**src/rtl/cpu_pkg.sv**
```systemverilog
// Shared CPU-side constants and types used by the register-file debug
// readout engine.
package cpu_pkg;

    // Register file geometry.
    localparam int REG_COUNT  = 4;
    localparam int REG_W      = 8;
    localparam int REG_ADDR_W = 2;

    // Marker byte that opens every debug dump frame.
    localparam logic [7:0] DBG_SYNC_BYTE = 8'hA5;

    // Readout engine states.
    typedef enum logic [2:0] {
        ST_IDLE      = 3'd0,
        ST_CAPTURE   = 3'd1,
        ST_SEND_SYNC = 3'd2,
        ST_SEND_REG  = 3'd3,
        ST_SEND_SUM  = 3'd4,
        ST_DONE      = 3'd5
    } dump_state_e;

endpackage : cpu_pkg

```
**src/rtl/regfile_dump.sv**
```systemverilog
// Debug readout engine: snapshots R0..R(NUM_REGS-1) through one read port,
// then streams a frame of sync, register bytes and an 8-bit additive checksum
// over a valid/ready byte interface.
//
// All outputs come straight from flops. They are loaded from the next-state
// values, so they line up with the state the engine is in during that cycle
// and never depend combinationally on tx_ready.
module regfile_dump
    import cpu_pkg::*;
#(
    parameter int                NUM_REGS  = REG_COUNT,
    parameter int                DATA_W    = REG_W,
    parameter int                ADDR_W    = REG_ADDR_W,
    parameter logic [DATA_W-1:0] SYNC_BYTE = DBG_SYNC_BYTE
) (
    input  logic              clk,
    input  logic              rst_n,
    input  logic              start,
    output logic              busy,
    output logic              done,
    output logic [ADDR_W-1:0] rd_addr,
    input  logic [DATA_W-1:0] rd_data,
    output logic [DATA_W-1:0] tx_data,
    output logic              tx_valid,
    input  logic              tx_ready
);

    localparam logic [ADDR_W-1:0] LAST_IDX = ADDR_W'(NUM_REGS - 1);
    localparam logic [ADDR_W-1:0] IDX_ONE  = ADDR_W'(1);

    // Checksum accumulate: modulo-2^DATA_W add, carry out is dropped.
    function automatic logic [DATA_W-1:0] csum_add(
        input logic [DATA_W-1:0] acc,
        input logic [DATA_W-1:0] byte_in
    );
        return acc + byte_in;
    endfunction

    dump_state_e       state_r, state_s;
    logic [ADDR_W-1:0] idx_r,   idx_s;
    logic [DATA_W-1:0] sum_r,   sum_s;
    logic [DATA_W-1:0] snap_r [NUM_REGS];
    logic [DATA_W-1:0] snap_s [NUM_REGS];

    logic              busy_r,     busy_s;
    logic              done_r,     done_s;
    logic [ADDR_W-1:0] rd_addr_r,  rd_addr_s;
    logic [DATA_W-1:0] tx_data_r,  tx_data_s;
    logic              tx_valid_r, tx_valid_s;

    logic              accept_s;

    // A byte leaves only when the registered valid meets the downstream ready.
    always_comb begin
        accept_s = tx_valid_r && tx_ready;
    end

    // Next-state logic: capture sweep, frame sequencing and checksum update.
    always_comb begin
        state_s = state_r;
        idx_s   = idx_r;
        sum_s   = sum_r;
        snap_s  = snap_r;
        case (state_r)
            ST_IDLE: begin
                if (start) begin
                    state_s = ST_CAPTURE;
                    idx_s   = '0;
                    sum_s   = '0;
                end else begin
                    state_s = ST_IDLE;
                end
            end
            ST_CAPTURE: begin
                snap_s[idx_r] = rd_data;
                sum_s         = csum_add(sum_r, rd_data);
                if (idx_r == LAST_IDX) begin
                    state_s = ST_SEND_SYNC;
                    idx_s   = '0;
                end else begin
                    idx_s   = idx_r + IDX_ONE;
                end
            end
            ST_SEND_SYNC: begin
                if (accept_s) begin
                    state_s = ST_SEND_REG;
                    idx_s   = '0;
                end else begin
                    state_s = ST_SEND_SYNC;
                end
            end
            ST_SEND_REG: begin
                if (accept_s) begin
                    if (idx_r == LAST_IDX) begin
                        state_s = ST_SEND_SUM;
                        idx_s   = '0;
                    end else begin
                        idx_s   = idx_r + IDX_ONE;
                    end
                end else begin
                    state_s = ST_SEND_REG;
                end
            end
            ST_SEND_SUM: begin
                if (accept_s) begin
                    state_s = ST_DONE;
                end else begin
                    state_s = ST_SEND_SUM;
                end
            end
            ST_DONE: begin
                // A held start restarts directly so back-to-back frames are
                // separated only by this cycle.
                if (start) begin
                    state_s = ST_CAPTURE;
                    idx_s   = '0;
                    sum_s   = '0;
                end else begin
                    state_s = ST_IDLE;
                end
            end
            default: begin
                state_s = ST_IDLE;
                idx_s   = '0;
                sum_s   = '0;
            end
        endcase
    end

    // Output decode from the next state so the output flops match the state.
    always_comb begin
        busy_s     = (state_s != ST_IDLE);
        done_s     = (state_s == ST_DONE);
        rd_addr_s  = '0;
        tx_valid_s = 1'b0;
        tx_data_s  = '0;
        case (state_s)
            ST_CAPTURE: begin
                rd_addr_s = idx_s;
            end
            ST_SEND_SYNC: begin
                tx_valid_s = 1'b1;
                tx_data_s  = SYNC_BYTE;
            end
            ST_SEND_REG: begin
                tx_valid_s = 1'b1;
                tx_data_s  = snap_s[idx_s];
            end
            ST_SEND_SUM: begin
                tx_valid_s = 1'b1;
                tx_data_s  = sum_s;
            end
            default: begin
                rd_addr_s  = '0;
                tx_valid_s = 1'b0;
                tx_data_s  = '0;
            end
        endcase
    end

    // Engine state, shared index, snapshot array and running checksum.
    always_ff @(posedge clk or negedge rst_n) begin
        if (!rst_n) begin
            state_r <= ST_IDLE;
            idx_r   <= '0;
            sum_r   <= '0;
            for (int i = 0; i < NUM_REGS; i++) begin
                snap_r[i] <= '0;
            end
        end else begin
            state_r <= state_s;
            idx_r   <= idx_s;
            sum_r   <= sum_s;
            for (int i = 0; i < NUM_REGS; i++) begin
                snap_r[i] <= snap_s[i];
            end
        end
    end

    // Registered outputs; reset clears them at once, dropping any frame.
    always_ff @(posedge clk or negedge rst_n) begin
        if (!rst_n) begin
            busy_r     <= 1'b0;
            done_r     <= 1'b0;
            rd_addr_r  <= '0;
            tx_data_r  <= '0;
            tx_valid_r <= 1'b0;
        end else begin
            busy_r     <= busy_s;
            done_r     <= done_s;
            rd_addr_r  <= rd_addr_s;
            tx_data_r  <= tx_data_s;
            tx_valid_r <= tx_valid_s;
        end
    end

    assign busy     = busy_r;
    assign done     = done_r;
    assign rd_addr  = rd_addr_r;
    assign tx_data  = tx_data_r;
    assign tx_valid = tx_valid_r;

endmodule : regfile_dump

```
**config.mk**
```make
export PLATFORM = asap7
export DESIGN_NAME = regfile_dump
export DESIGN_NICKNAME = d
export VERILOG_FILES = /design/src/rtl/cpu_pkg.sv /design/src/rtl/regfile_dump.sv
export SDC_FILE = /design/constraint.sdc
export NUM_CORES = 1
export LEC_CHECK = 0
export BUFFER_PORTS_ARGS = -buffer_cell BUFx3_ASAP7_75t_R
export CELL_PAD_IN_SITES_DETAIL_PLACEMENT = 1
export CELL_PAD_IN_SITES_GLOBAL_PLACEMENT = 2
export CORE_MARGIN = 1
export CORE_UTILIZATION = 40
export CORNER = TC
export DETAILED_ROUTE_END_ITERATION = 10
export PLACE_DENSITY = 0.87
export SLEW_MARGIN = 20
export SYNTH_ARGS = -nofsm -noshare
export SYNTH_HDL_FRONTEND = slang
export SYNTH_SLANG_ARGS = --single-unit
```
**constraint.sdc**
```tcl
# times in ps, capacitances in fF
create_clock -name clk -period 410 [get_ports clk]
set_clock_uncertainty 15 [all_clocks]
set_input_delay 20.5 -clock clk [delete_from_list [all_inputs] [get_ports clk]]
set_output_delay 20.5 -clock clk [all_outputs]
set_load 5 [all_outputs]
```
# Yosys cells after proc, flatten, opt, wreduce, memory -nomap -nowiden
# Index checks and enable logic that the tools add are counted.
dict set report totals {
  register_bits 58
  in_bits 12
  output_inout_bits 13
  wordCells 61
}
dict set report op_classes {
  addsub 2
  n_lt_le_gt_ge 3
  n_eq_ne 11
  muxes 24
  bitwise_logic 2
  n_reduce_logical 7
}
# op n
set ops {}
lappend ops {{$pmux 8 s3} 2}
lappend ops {{$bwmux 32} 1}
lappend ops {{$mux 32} 1}
lappend ops {{$mux 8} 4}
lappend ops {{$bmux 8 s2} 1}
lappend ops {{$demux 8 s2} 1}
lappend ops {{$pmux 3 s5} 1}
lappend ops {{$eq 3x2->1 const B} 4}
lappend ops {{$eq 3x3->1 const B} 4}
lappend ops {{$mux 2} 5}
lappend ops {{$pmux 2 s5} 1}
lappend ops {{$mux 3} 3}
lappend ops {{$add 8x8->8} 1}
lappend ops {{$eq 3x1->1 const B} 2}
lappend ops {{$ge 3x3->1 const B} 2}
lappend ops {{$not 2->3} 2}
lappend ops {{$reduce_or 3->1} 2}
lappend ops {{$mux 1} 4}
lappend ops {{$logic_not 3->1} 1}
lappend ops {{$lt 3x1->1 const B} 1}
lappend ops {{$reduce_bool 3->1} 1}
lappend ops {{$add 2x1->2 const B} 1}
lappend ops {{$eq 2x2->1 const B} 1}
lappend ops {{$logic_and 1x1->1} 2}
lappend ops {{$reduce_or 2->1} 1}

# Depth between registers and ports, before layout
# Gate-level depths: netlist (run 1).
dict set report logic_depth {
  depth_word 11
  mapped_depth 10
  mapped_depth_nobuf 9
}

# Worst setup path before layout (run 1)
# Ideal clock, no wire load.
dict set report synth_path {
  path_type {register to register}
  startpoint {register idx_r[1]}
  endpoint {register tx_data_r[7], in the netlist tx_data[7]}
  setup_time_ps 8.6
  t_arrival_ps 304.7
  required_ps 386.4
  path_slack_ps 81.6
  path_stages_with_launch 9
  path_buffers 1
  synth_period_minus_slack_ps 328.4
  cell_sequence {DFFASRHQNx1 > INVx2 > OR5x1 > BUFx3 > OR2x2 > OA211x2 > AO21x1 > AO32x1 > AO221x2}
}
dict set report synth_via {
  elab_chain_len 11
  word_cells_on_any_way 27
  classes_between {add/sub (1); order compare (2); eq/ne (4); mux (17); bitwise (2); reduce/logical (1)}
}
# element line_no
set synth_lines {}
lappend synth_lines {{from (decl)} regfile_dump.sv:40} ;# logic [ADDR_W-1:0] idx_r, idx_s;
lappend synth_lines {{from (signal assigned)} regfile_dump.sv:172} ;# idx_r <= idx_s;
lappend synth_lines {{$not 2->3 (not written as such)} regfile_dump.sv:75} ;# snap_s[idx_r] = rd_data;
lappend synth_lines {{$ge 3x3->1 (not written as such) or $lt 3x1->1 (tied branches)} regfile_dump.sv:75}
lappend synth_lines {{$logic_and 1x1->1 (not written as such)} regfile_dump.sv:75}
lappend synth_lines {{$mux 8 (not written as such)} regfile_dump.sv:75}
lappend synth_lines {{$demux 8 s2} regfile_dump.sv:75}
lappend synth_lines {{$bwmux 32} regfile_dump.sv:75}
lappend synth_lines {{$mux 32} regfile_dump.sv:64} ;# case (state_r)
lappend synth_lines {{$bmux 8 s2} regfile_dump.sv:147} ;# tx_data_s = snap_s[idx_s];
lappend synth_lines {{$mux 8 (not written as such) (2 in series)} regfile_dump.sv:147}
lappend synth_lines {{$pmux 8 s3 (*)} regfile_dump.sv:137} ;# case (state_s)
lappend synth_lines {{net tx_data_s[7]} regfile_dump.sv:48} ;# logic [DATA_W-1:0] tx_data_r, tx_data_s;
lappend synth_lines {{to (signal assigned)} regfile_dump.sv:192} ;# tx_data_r <= tx_data_s;
lappend synth_lines {{to (decl)} regfile_dump.sv:48}
# The timed path passes the listed nets; every way through them passes the cells marked *. The select of a mux whose other input is x is not followed.

# Final worst setup path (run 1)
dict set report layout_path {
  startpoint {register state_r[0]}
  endpoint {register tx_data_r[0], in the netlist tx_data[0]}
}
dict set report layout_via {
  elab_chain_len 8
  word_cells_on_any_way 23
  classes_between {eq/ne (8); mux (11); bitwise (1); reduce/logical (3)}
}
# element line_no
set layout_lines {}
lappend layout_lines {{from (decl)} regfile_dump.sv:39} ;# dump_state_e state_r, state_s;
lappend layout_lines {{from (signal assigned)} regfile_dump.sv:171} ;# state_r <= state_s;
lappend layout_lines {{$eq 3x3->1 or $logic_not 3->1 (tied branches)} regfile_dump.sv:64}
lappend layout_lines {{$reduce_or 2->1 (no line)} -}
lappend layout_lines {{$pmux 2 s5} regfile_dump.sv:64}
lappend layout_lines {{$not 2->3 (not written as such)} regfile_dump.sv:147}
lappend layout_lines {{$bmux 8 s2} regfile_dump.sv:147}
lappend layout_lines {{$mux 8 (not written as such) (2 in series)} regfile_dump.sv:147}
lappend layout_lines {{$pmux 8 s3 (*)} regfile_dump.sv:137}
lappend layout_lines {{net tx_data_s[0]} regfile_dump.sv:48}
# Marked as above.

==> results of run 1 <==
layout by cell type (no fill, tap or decap), drive strengths merged:
master,netlist,layout
FA,1,1
AOI211,2,2
TIEHI,1,58
AO22,3,3
DFFASRHQN,58,58
AO21,23,23
OR2,13,13
OR3,5,5
OA31,1,1
OAI21,4,4
NAND2,34,34
INV,39,41
AO32,7,7
AO31,1,1
OA22,2,2
AOI21,9,9
AND3,14,14
AO221,8,8
AND2,20,20
MAJ,2,2
AND4,4,4
XOR2,3,3
NOR2,3,3
OA211,12,12
OA21,37,37
OR4,1,1
OR5,9,9
BUF,26,72
AO211,6,6
XNOR2,6,6
worst max-delay path: stages, from the launching register on:
cell and delay (ps):
DFFASRHQNx1_ASAP7_75t_R 99, OA211x2_ASAP7_75t_R 60, OA31x2_ASAP7_75t_R 43, NOR2x2_ASAP7_75t_R 46
AOI211x1_ASAP7_75t_R 37, AOI21x1_ASAP7_75t_R 24, AO221x1_ASAP7_75t_R 30
registers in the layout (all words and copies together) (netlist names):
register / count
done: 1
idx_r: 2
tx_valid: 1
tx_data: 8
rd_addr: 2
state_r: 3
busy: 1
snap_r: 32
sum_r: 8
report_power, final:
group          total, uW  switching [uW]  leakage [uW]  internal [uW]
Clock                147            62.8       0.00255           84.3
Sequential           327            47.8        0.0103            279
Combinational        671             341        0.0277            330
Total               1140             452        0.0405            693
through the flow:
step | hold slack, ps | cells | instance area (um^2) | util, % | power, uW
5_1_grt | 0.4187 | 541 | 60.51 | 48.20 | 1190
2_1_floorplan | -15.66 | 411 | 54.33 | - | 935.5
6_report | 2.013 | 541 | 60.51 | 48.20 | 1145
3_3_place_gp | 30.98 | 499 | 56.54 | 45.04 | 988.2
4_1_cts | 0.6273 | 541 | 60.51 | 48.20 | 1149
3_5_place_dp | 30.98 | 499 | 56.54 | 45.04 | 997.9
logic make-up after synthesis:
kind of cell	count (synthesis)	share of synthesized area [%]
other	1	0.08439
XOR/XNOR	9	2.841
AO/OA/AOI/OAI	115	26.27
flip-flops	58	42.42
AND/OR/NAND/NOR	103	18.26
adder cells (fa/ha/maj)	3	0.9001
buffers and inverters	65	9.226
worst paths after layout:
path | from | to | slack [ps] | cells past startpoint
worst max-delay path | state_r[0] | tx_data[0] | 33 | 6
worst min-delay path | rd_data[0] | sum_r[0] | 2 | 4
worst max register to register | state_r[0] | tx_data[0] | 33 | 6
worst min register to register | sum_r[0] | sum_r[0] | 45 | 1
max in group asynchronous | rst_n | snap_r[23] | 325 | 5
min in group asynchronous | rst_n | tx_data[2] | 3 | 5
what timing repair did:
item,4_1_cts,5_1_grt
endpoints found under the hold margin,88,0
setup endpoints to repair,0,0
hold buffers,26,0
cell type report:
type	instances	area share (%)
well taps	82	3.952
flip-flops and latches	58	36.34
clock buffers	14	2.988
repair buffers	58	7.928
inverters	39	2.988
clock inverters	2	0.2651
multi-input cells	230	41.35
tie cells	58	4.193
routing by layer:
layer	up-vias	wire (um)
M2	2137	424
M5	0	26
M3	208	567
M7	-	0
M4	27	105
M6	0	0
M1	1365	-
==> impl_table.tex, run 1 <==
\begin{tabular}{lr}
\hline
Metric & Value \\
\hline
\multicolumn{2}{l}{\textbf{Setup path}} \\
Required time at the endpoint of the critical path & 438 ps \\
Critical path data arrival time & 405 ps \\
Crit Path Max Fanout & 17 \\
Crit end category & register \\
Type of element launching the critical path & register \\
Class of the most critical setup path & reg -> reg \\
\multicolumn{2}{l}{\textbf{Global route}} \\
GRT M2 Usage & 18.53\% \\
Total overflow reported by the global router & 0 \\
M4 routing resource usage after global routing & 2.274\% \\
Maximum number of pins on one net before global-route repair & 59 \\
GR Util All Layers & 8.057\% \\
First-pass GRT wire length & 1805 um \\
Number of global-route vias before repair & 3529 \\
Busiest layer in global routing & M2 \\
M3 usage & 16.46\% \\
\multicolumn{2}{l}{\textbf{Run status}} \\
Result of the run & completed \\
\multicolumn{2}{l}{\textbf{Floorplan}} \\
Row count & 41 \\
Die Span X & 13.38 um \\
Starting density of the core & 41.29\% \\
Core area & 125.5 um\^{}2 \\
Die Outline Area & 179.1 um\^{}2 \\
Number of placed I/O pins & 25 \\
Die span in y & 13.38 um \\
\multicolumn{2}{l}{\textbf{Flow run}} \\
Max-Cap Viols & 0 \\
\multicolumn{2}{l}{\textbf{STA}} \\
Final period util & 91.97\% \\
Max-Slew Margin vs Limit & around 60\% \\
Setup\_tns & 0 ps \\
Unrepaired setup endpoints after global routing & false \\
Pin slew with the least headroom to its limit & 128.7 ps \\
Final-report hold violation count & 0 \\
Upper clock frequency limit & approximately 2700 MHz \\
Worst path setup slack after routing & roughly 33 ps \\
Number of failing setup endpoints in the final timing report & 0 \\
Count of final max-slew check failures & 0 \\
Fin crit period & 377.1 ps \\
\multicolumn{2}{l}{\textbf{Power and ir drop}} \\
P per Cell Area & around 19000 nW/um\^{}2 \\
Largest vdd supply drop & 4078 uV \\
Static leakage & slightly above 0.04 uW \\
\multicolumn{2}{l}{\textbf{CTS}} \\
Sink Count & between 50 and 60 \\
Clock transition at the register clock pins on the worst setup and hold paths after CTS & 19 ps \\
Clock insertion delay at the later pin of the skew report & 62 ps \\
CTS tree & built \\
Count of buffers added by post-CTS timing repair for setup & 0 \\
Maximum buffer depth of the clock tree & 2 \\
H-tree level count & 3 \\
Num CTS Buffers & 9 \\
CTS root buffer & BUFx4\_ASAP7\_75t\_R \\
\multicolumn{2}{l}{\textbf{Logic synthesis}} \\
Async S/R FF share, synth & 100.0\% \\
Warning count from the yosys run & 1 \\
Average cell area after synthesis & 0.1464 um\^{}2 \\
Cell type contributing the most total cell area after synthesis & DFFASRHQNx1\_ASAP7\_75t\_R \\
Number of unique standard cell types used by synthesis & 39 \\
Post-synthesis sequential area ratio & 42.42\% \\
Area share of the largest cell type after synthesis & 42.42\% \\
Post-Synthesis Cell Area & a little over 50 um\^{}2 \\
Cell count after synthesis & 354 \\
Cell types with the largest area share after synthesis & DFFASRHQNx1\_ASAP7\_75t\_R 42\%, OA21x2\_ASAP7\_75t\_R 7.3\%, NAND2x1\_ASAP7\_75t\_R 5.7\% \\
Most frequent cells after synthesis & 58 x DFFASRHQNx1\_ASAP7\_75t\_R, 37 x OA21x2\_ASAP7\_75t\_R, 34 x NAND2x1\_ASAP7\_75t\_R, 32 x INVx1\_ASAP7\_75t\_R, 23 x AO21x1\_ASAP7\_75t\_R \\
Prevailing post-synth register cell & DFFASRHQNx1\_ASAP7\_75t\_R \\
Total of flip-flops plus latches after synthesis & 58 \\
Most instantiated library cell after synthesis & DFFASRHQNx1\_ASAP7\_75t\_R \\
\multicolumn{2}{l}{\textbf{Layout}} \\
Area of the multi-input gates & 25.02 um\^{}2 \\
Layout overhead on the synthesized area & 16.74\% \\
Storage element area & 21.99 um\^{}2 \\
Net count, final & 467 \\
Number of inserted filler cells in the final layout & roughly 860 \\
Antenna diodes & 0 \\
Fraction of layout cells with a size suffix above 1 & around 40\% \\
\multicolumn{2}{l}{\textbf{Placement}} \\
Minimum setup slack after placement & 38.56 ps \\
Weighted congestion reported at the end of routability-driven placement & 0.5364 \\
Port bufs & 24 \\
Placed wire-length estimate after detailed placement & 797.8 um \\
\multicolumn{2}{l}{\textbf{Hold path}} \\
Hold crit path type & in -> reg \\
\multicolumn{2}{l}{\textbf{Detailed routing}} \\
DR iter-0 viols & 156 \\
DRC errors left & 0 \\
Number of vias in the routed layout & 3737 \\
Avg Vias per Cell & 6.908 \\
Number of iterations in the first detailed-routing pass & 4 \\
WL final & 1123 um \\
Mean routed wirelength per cell & around 2.1 um \\
Antenna viol nets, final & 0 \\
\hline
\end{tabular}
No activity file was read; power rests on OpenSTA's default activity.
==> run 2, diff against run 1 <==
--- a/config.mk
+++ b/config.mk
@@ -8,12 +8,13 @@
 export BUFFER_PORTS_ARGS = -buffer_cell BUFx3_ASAP7_75t_R
 export CELL_PAD_IN_SITES_DETAIL_PLACEMENT = 1
 export CELL_PAD_IN_SITES_GLOBAL_PLACEMENT = 2
+export CORE_ASPECT_RATIO = 0.9
 export CORE_MARGIN = 1
-export CORE_UTILIZATION = 40
+export CORE_UTILIZATION = 42
 export CORNER = TC
 export DETAILED_ROUTE_END_ITERATION = 10
-export PLACE_DENSITY = 0.87
-export SLEW_MARGIN = 20
+export PLACE_DENSITY = 0.9
+export SLEW_MARGIN = 25
 export SYNTH_ARGS = -nofsm -noshare
 export SYNTH_HDL_FRONTEND = slang
 export SYNTH_SLANG_ARGS = --single-unit
==> run 2 against run 1 <==
  * Die area shrank 4.0%
  * Register-to-register slack barely moved
  * Combinational power increased by 0.7%
  * Sequential power is essentially flat
  * Critical endpoint unchanged
  * Largest power group unchanged
==> impl_table.tex, run 2 (same netlist as run 1, synthesis figures left out) <==
\begin{tabular}{lr}
\hline
Metric & Value \\
\hline
\multicolumn{2}{l}{\textbf{Run status}} \\
Result of the run & completed \\
\multicolumn{2}{l}{\textbf{CTS}} \\
H-tree level count & 3 \\
CTS root buffer & BUFx4\_ASAP7\_75t\_R \\
Num CTS Buffers & 9 \\
Clock transition at the register clock pins on the worst setup and hold paths after CTS & a little under 20 ps \\
CTS tree & built \\
Sink Count & 58 \\
Clock insertion delay at the later pin of the skew report & roughly 62 ps \\
Maximum buffer depth of the clock tree & 2 \\
\multicolumn{2}{l}{\textbf{Setup path}} \\
Crit end category & register \\
CP Cell Sequence & INVx2, AND2x2, AND3x1, AOI21x1, INVx2, AOI211x1, AOI21x1, AO221x1 \\
Worst reg2reg setup slack & 34 ps \\
Length in cells of the worst reg-to-reg path & 8 \\
Top delay family on crit path & flip-flops \\
Class of the most critical setup path & reg -> reg \\
Critical path data arrival time & $\sim$400 ps \\
Reg-to-Reg Start & state\_r[0] \\
Required time at the endpoint of the critical path & 439 ps \\
Terminus of the critical flop-to-flop path & tx\_data[0] \\
Type of element launching the critical path & register \\
Bufs and invs on worst path & 2 \\
Slowest cell on the critical path & DFFASRHQNx1\_ASAP7\_75t\_R \\
Crit Path Max Fanout & 14 \\
CP peak stage delay & around 100 ps \\
\multicolumn{2}{l}{\textbf{Layout}} \\
Number of inserted filler cells in the final layout & 833 \\
Max FFs per register & 32 \\
Fraction of layout cells with a size suffix above 1 & 40.65\% \\
Post-Layout Cell Count & 536 \\
Layout overhead on the synthesized area & 16.34\% \\
Register with the highest flop count & snap\_r \\
Antenna diodes & 0 \\
Leading cell types in the layout, fill and taps excluded & 58 x DFFASRHQNx1\_ASAP7\_75t\_R, 58 x TIEHIx1\_ASAP7\_75t\_R, 37 x OA21x2\_ASAP7\_75t\_R \\
Core utilization of the finished layout & 50.39\% \\
Net count, final & 468 \\
\multicolumn{2}{l}{\textbf{Detailed routing}} \\
Number of iterations in the first detailed-routing pass & 4 \\
Mean routed wirelength per cell & 2.123 um \\
Antenna viol nets, final & 0 \\
Number of vias in the routed layout & roughly 3700 \\
Avg Vias per Cell & 6.959 \\
M4 routed WL & 121 um \\
DR iter-0 viols & 85 \\
WL final & about 1100 um \\
Total routed wire length on the M2 layer & $\sim$440 um \\
DRC errors left & 0 \\
M3 WL & 546 um \\
\multicolumn{2}{l}{\textbf{STA}} \\
Upper clock frequency limit & 2658 MHz \\
Max-Slew Margin vs Limit & 41.98\% \\
Count of final max-slew check failures & 0 \\
Final period util & between 90 and 100\% \\
Final-report hold violation count & 0 \\
Unrepaired setup endpoints after global routing & false \\
Number of failing setup endpoints in the final timing report & 0 \\
Pin slew with the least headroom to its limit & 185.7 ps \\
Setup\_tns & 0 ps \\
Fin crit period & 376.2 ps \\
\multicolumn{2}{l}{\textbf{Hold path}} \\
Min-Delay Endpoint & snap\_r[23] \\
Worst Hold Depth & 4 \\
Min-delay src & rd\_data[7] \\
Hold crit path type & in -> reg \\
\multicolumn{2}{l}{\textbf{Global route}} \\
First-pass GRT wire length & 1806 um \\
GR Util All Layers & 8.491\% \\
Total overflow reported by the global router & 0 \\
Number of global-route vias before repair & 3548 \\
Maximum number of pins on one net before global-route repair & 59 \\
\multicolumn{2}{l}{\textbf{Floorplan}} \\
Core area & 119.7 um\^{}2 \\
Number of placed I/O pins & 25 \\
Row count & 38 \\
Starting density of the core & about 43\% \\
Die Outline Area & 171.9 um\^{}2 \\
Die Span X & roughly 14 um \\
Die span in y & between 10 and 15 um \\
\multicolumn{2}{l}{\textbf{Power and ir drop}} \\
Static leakage & 0.04049 uW \\
P per Cell Area & 19020 nW/um\^{}2 \\
Largest vdd supply drop & 3477 uV \\
\multicolumn{2}{l}{\textbf{Placement}} \\
Port bufs & 24 \\
Placed wire-length estimate after detailed placement & slightly above 800 um \\
Post-Place Cells & approximately 500 \\
Weighted congestion reported at the end of routability-driven placement & about 0.55 \\
\multicolumn{2}{l}{\textbf{Flow run}} \\
Max-Cap Viols & 0 \\
\hline
\end{tabular}
-- run 2: worst reg2reg max path, stage by stage, from the launching register on --
cell and delay, ps:
DFFASRHQNx1_ASAP7_75t_R 100, INVx2_ASAP7_75t_R 36, AND2x2_ASAP7_75t_R 36, AND3x1_ASAP7_75t_R 31
AOI21x1_ASAP7_75t_R 25, INVx2_ASAP7_75t_R 41, AOI211x1_ASAP7_75t_R 23, AOI21x1_ASAP7_75t_R 22
AO221x1_ASAP7_75t_R 30
-- run 2: repair_timing --
| action | in CTS | in global routing |
|---|---|---|
| setup buffers | 0 | 0 |
| hold buffers | 23 | 2 |
| resized for setup | 0 | 0 |
| endpoints found under the hold margin | 88 | 2 |
-- run 2: layout make-up --
cell class | instances | area [um^2] | area share, %
Clock buffer | 16 | 1.925 | 3.191
Inverter | 39 | 1.808 | 2.998
Multi-Input combinational cell | 230 | 25.02 | 41.49
Sequential cell | 58 | 21.99 | 36.46
Tap cell | 76 | 2.216 | 3.675
Tie cell | 58 | 2.537 | 4.207
Timing Repair Buffer | 59 | 4.811 | 7.979
-- run 2: layer usage --
metal | vias to the layer above | global-route usage (%) | share of wire (%)
M1 | 1367 | - | -
M2 | 2101 | 19.63 | 39
M3 | 231 | 16.83 | 48
M4 | 31 | 2.453 | 11
M5 | 0 | 2.675 | 2.6
M6 | 0 | 0 | 0
M7 | - | 0 | 0
-- run 2: power by group --
part | switching, uW | internal, uW | leakage [uW]
sequential | 47.3 | 279 | 0.0103
clock | 59.7 | 84.8 | 0.00244
combinational | 344 | 332 | 0.0278
-- run 2: metrics by stage --
| step | total power [uW] | cell area, um^2 | hold WS, ps | setup slack [ps] |
|---|---|---|---|---|
| global placement | 988.8 | 56.54 | 30.76 | 41.40 |
| global route | 1191 | 60.30 | 4.095 | 17.48 |
| CTS | 1148 | 60.14 | 0.2548 | 36.77 |
| floorplan | 935.5 | 54.33 | -15.66 | 81.61 |
| detailed placement | 999.0 | 56.54 | 30.99 | 37.43 |
| finish | 1147 | 60.30 | 6.310 | 33.80 |
-- run 2: worst max-delay path by stage --
| stage | from | to | slack (ps) | depth (start not counted) |
|---|---|---|---|---|
| finish | state_r[0] | tx_data[0] | 34 | 8 |
| global route | state_r[0] | tx_data[2] | 17 | 8 |
| CTS | state_r[0] | tx_data[2] | 37 | 8 |
| detailed placement | state_r[0] | tx_data[0] | 37 | 8 |
| global placement | state_r[0] | tx_data[2] | 41 | 8 |
| floorplan | idx_r[1] | tx_data[7] | 82 | 8 |
==> run 3, diff against run 2 <==
--- a/config.mk
+++ b/config.mk
@@ -10,10 +10,12 @@
 export CELL_PAD_IN_SITES_GLOBAL_PLACEMENT = 2
 export CORE_ASPECT_RATIO = 0.9
 export CORE_MARGIN = 1
-export CORE_UTILIZATION = 42
+export CORE_UTILIZATION = 43
 export CORNER = TC
+export CTS_BUF_LIST = BUFx4_ASAP7_75t_R
 export DETAILED_ROUTE_END_ITERATION = 10
-export PLACE_DENSITY = 0.9
+export HOLD_SLACK_MARGIN = 10.0
+export PLACE_DENSITY = 0.92
 export SLEW_MARGIN = 25
 export SYNTH_ARGS = -nofsm -noshare
 export SYNTH_HDL_FRONTEND = slang
==> run 3 against run 2 <==
  * Final cell count up 0.19%
  * Utilization up 0.30 points
  * Routed wire length down 4.0%
  * Critical path depth unchanged
  * Clock power down 25%
  * Flip-flop and latch count unchanged
  * Setup slack worse by 2.1 ps
  * Largest power group unchanged
  * Sequential power about the same
  * Sequential share of layout area up 0.29 points
  * Combinational power down 0.6%
  * Via count up 0.11%
==> impl_table.tex, run 3 (same netlist as run 1, synthesis figures left out) <==
\begin{tabular}{lr}
\hline
Metric & Value \\
\hline
\multicolumn{2}{l}{\textbf{Run status}} \\
Result of the run & completed \\
\multicolumn{2}{l}{\textbf{Layout}} \\
Net count, final & between 400 and 500 \\
Max FFs per register & 32 \\
Register with the highest flop count & snap\_r \\
Number of inserted filler cells in the final layout & about 790 \\
Leading cell types in the layout, fill and taps excluded & 58 x DFFASRHQNx1\_ASAP7\_75t\_R, 58 x TIEHIx1\_ASAP7\_75t\_R, 37 x OA21x2\_ASAP7\_75t\_R \\
Antenna diodes & 0 \\
Layout overhead on the synthesized area & 15.41\% \\
Area of the multi-input gates & 25.02 um\^{}2 \\
Fraction of layout cells with a size suffix above 1 & 40.78\% \\
Final design area excluding fillers & 59.82 um\^{}2 \\
Storage element area & 21.99 um\^{}2 \\
\multicolumn{2}{l}{\textbf{Setup path}} \\
Top delay family on crit path & flip-flops \\
Reg-to-Reg Start & state\_r[0] \\
Type of element launching the critical path & register \\
Class of the most critical setup path & reg -> reg \\
Critical path data arrival time & 407 ps \\
Crit Path Max Fanout & 14 \\
Length in cells of the worst reg-to-reg path & 8 \\
Bufs and invs on worst path & 2 \\
Worst reg2reg setup slack & 32 ps \\
Terminus of the critical flop-to-flop path & tx\_data[2] \\
CP Cell Sequence & INVx2, AND2x2, AND3x1, AOI21x1, INVx2, AOI211x1, AOI21x1, AO221x1 \\
CP peak stage delay & 101 ps \\
Slowest cell on the critical path & DFFASRHQNx1\_ASAP7\_75t\_R \\
Crit end category & register \\
Required time at the endpoint of the critical path & about 440 ps \\
\multicolumn{2}{l}{\textbf{STA}} \\
Worst path setup slack after routing & 31.70 ps \\
Upper clock frequency limit & 2643 MHz \\
Pin slew with the least headroom to its limit & 182.7 ps \\
Number of failing setup endpoints in the final timing report & 0 \\
Max-Slew Margin vs Limit & between 40\% and 50\% \\
Final-report hold violation count & 0 \\
Fin crit period & 378.3 ps \\
Final period util & 92.27\% \\
Unrepaired setup endpoints after global routing & false \\
Count of final max-slew check failures & 0 \\
Setup\_tns & 0 ps \\
\multicolumn{2}{l}{\textbf{Power and ir drop}} \\
Sw Ratio & 40.57\% \\
P per Cell Area & 18510 nW/um\^{}2 \\
Internal portion of total power & between 600 and 700 uW \\
Switch Pwr & 449.3 uW \\
Fraction of power consumed by combinational cells & 60.7\% \\
Largest vdd supply drop & 3236 uV \\
Clock share of power & 9.8\% \\
Static leakage & 0.03968 uW \\
Part of the power in registers & 29.4\% \\
\multicolumn{2}{l}{\textbf{Detailed routing}} \\
M4 routed WL & 104 um \\
Total routed wire length on the M2 layer & roughly 430 um \\
Number of iterations in the first detailed-routing pass & 3 \\
M3 WL & 532 um \\
Mean routed wirelength per cell & 2.034 um \\
DRC errors left & 0 \\
Number of vias in the routed layout & around 3700 \\
Antenna viol nets, final & 0 \\
DR iter-0 viols & 91 \\
WL final & 1092 um \\
Avg Vias per Cell & about 7 \\
\multicolumn{2}{l}{\textbf{Global route}} \\
Number of global-route vias before repair & 3512 \\
GR Util All Layers & under 10\% \\
Maximum number of pins on one net before global-route repair & 59 \\
First-pass GRT wire length & 1765 um \\
Total overflow reported by the global router & 0 \\
\multicolumn{2}{l}{\textbf{CTS}} \\
CTS root buffer & BUFx4\_ASAP7\_75t\_R \\
Maximum buffer depth of the clock tree & 2 \\
CTS tree & built \\
H-tree level count & 3 \\
Clock transition at the register clock pins on the worst setup and hold paths after CTS & 21 ps \\
Clock insertion delay at the later pin of the skew report & 61 ps \\
Cells resized by post-CTS repair & 0 \\
Num CTS Buffers & 9 \\
Sink Count & 58 \\
\multicolumn{2}{l}{\textbf{Placement}} \\
Minimum setup slack after placement & 35.97 ps \\
Port bufs & 24 \\
Placed inst area & about 57 um\^{}2 \\
Placed wire-length estimate after detailed placement & 786.9 um \\
Weighted congestion reported at the end of routability-driven placement & 0.5556 \\
\multicolumn{2}{l}{\textbf{Hold path}} \\
Min-delay src & rd\_data[7] \\
Worst Hold Depth & 4 \\
Hold crit path type & in -> reg \\
Min-Delay Endpoint & snap\_r[15] \\
\multicolumn{2}{l}{\textbf{Floorplan}} \\
Die span in y & 12.42 um \\
Die Span X & 13.57 um \\
Core area & 118.0 um\^{}2 \\
Row count & 38 \\
Starting density of the core & 43.92\% \\
Number of placed I/O pins & 25 \\
Die Outline Area & around 170 um\^{}2 \\
\multicolumn{2}{l}{\textbf{Flow run}} \\
Max-Cap Viols & 0 \\
\hline
\end{tabular}
-- run 3: routing by layer --
metal  part of all wire [%]  GRT usage [%]  up-vias
M1                        -              -     1371
M2                       40          20.21     2137
M3                       49          16.60      201
M4                      9.5          1.970       25
M5                      2.1          2.525        0
M6                        0              0        0
M7                        0              0        -
-- run 3: worst max-delay path by stage --
stage          startpoint         end  slack (ps)  depth (start not counted)
6_report       state_r[0]  tx_data[2]          32                          8
5_1_grt        state_r[0]  tx_data[0]          19                          8
4_1_cts        state_r[0]  tx_data[4]          35                          6
3_5_place_dp   state_r[0]  tx_data[4]          36                          6
3_3_place_gp   state_r[0]  tx_data[0]          44                          8
2_1_floorplan    idx_r[1]  tx_data[7]          82                          8
-- run 3: tightest hold or removal path, delay by kind of cell --
kind                   cells  cell delay (ps)
AOI/OAI and AO/OA          1               26
buffers and inverters      3               57
-- run 3: power by group through the flow --
stage	clock, uW	combinational, uW	sequential, uW
5_1_grt	116	704	331
6_report	109	672	326
3_3_place_gp	0	657	329
4_1_cts	111	673	326
2_1_floorplan	0	613	322
3_5_place_dp	0	665	331
-- run 3: timing repair --
action | CTS | global route
setup buffers | 0 | 0
hold buffers | 25 | 1
endpoints found under the hold margin | 98 | 29
-- run 3: per-stage QoR --
stage | std cells | power [uW] | utilization, % | hold slack [ps]
6_report | 537 | 1107 | 50.69 | 13.23
5_1_grt | 537 | 1150 | 50.69 | 10.63
4_1_cts | 536 | 1110 | 50.62 | 10.14
3_5_place_dp | 495 | 996.0 | 47.91 | 31.28
3_3_place_gp | 495 | 986.5 | 47.91 | 30.99
2_1_floorplan | 411 | 935.5 | - | -15.66
-- run 3: area by class of cell --
class                           count  area share (%)
Inverter                           39           3.022
Clock inverter                      6          0.5849
Tap cell                           76           3.705
Tie cell                           58           4.241
Clock buffer                       10           1.706
Timing Repair Buffer               60           8.165
Multi-Input combinational cell    230           41.82
Sequential cell                    58           36.75
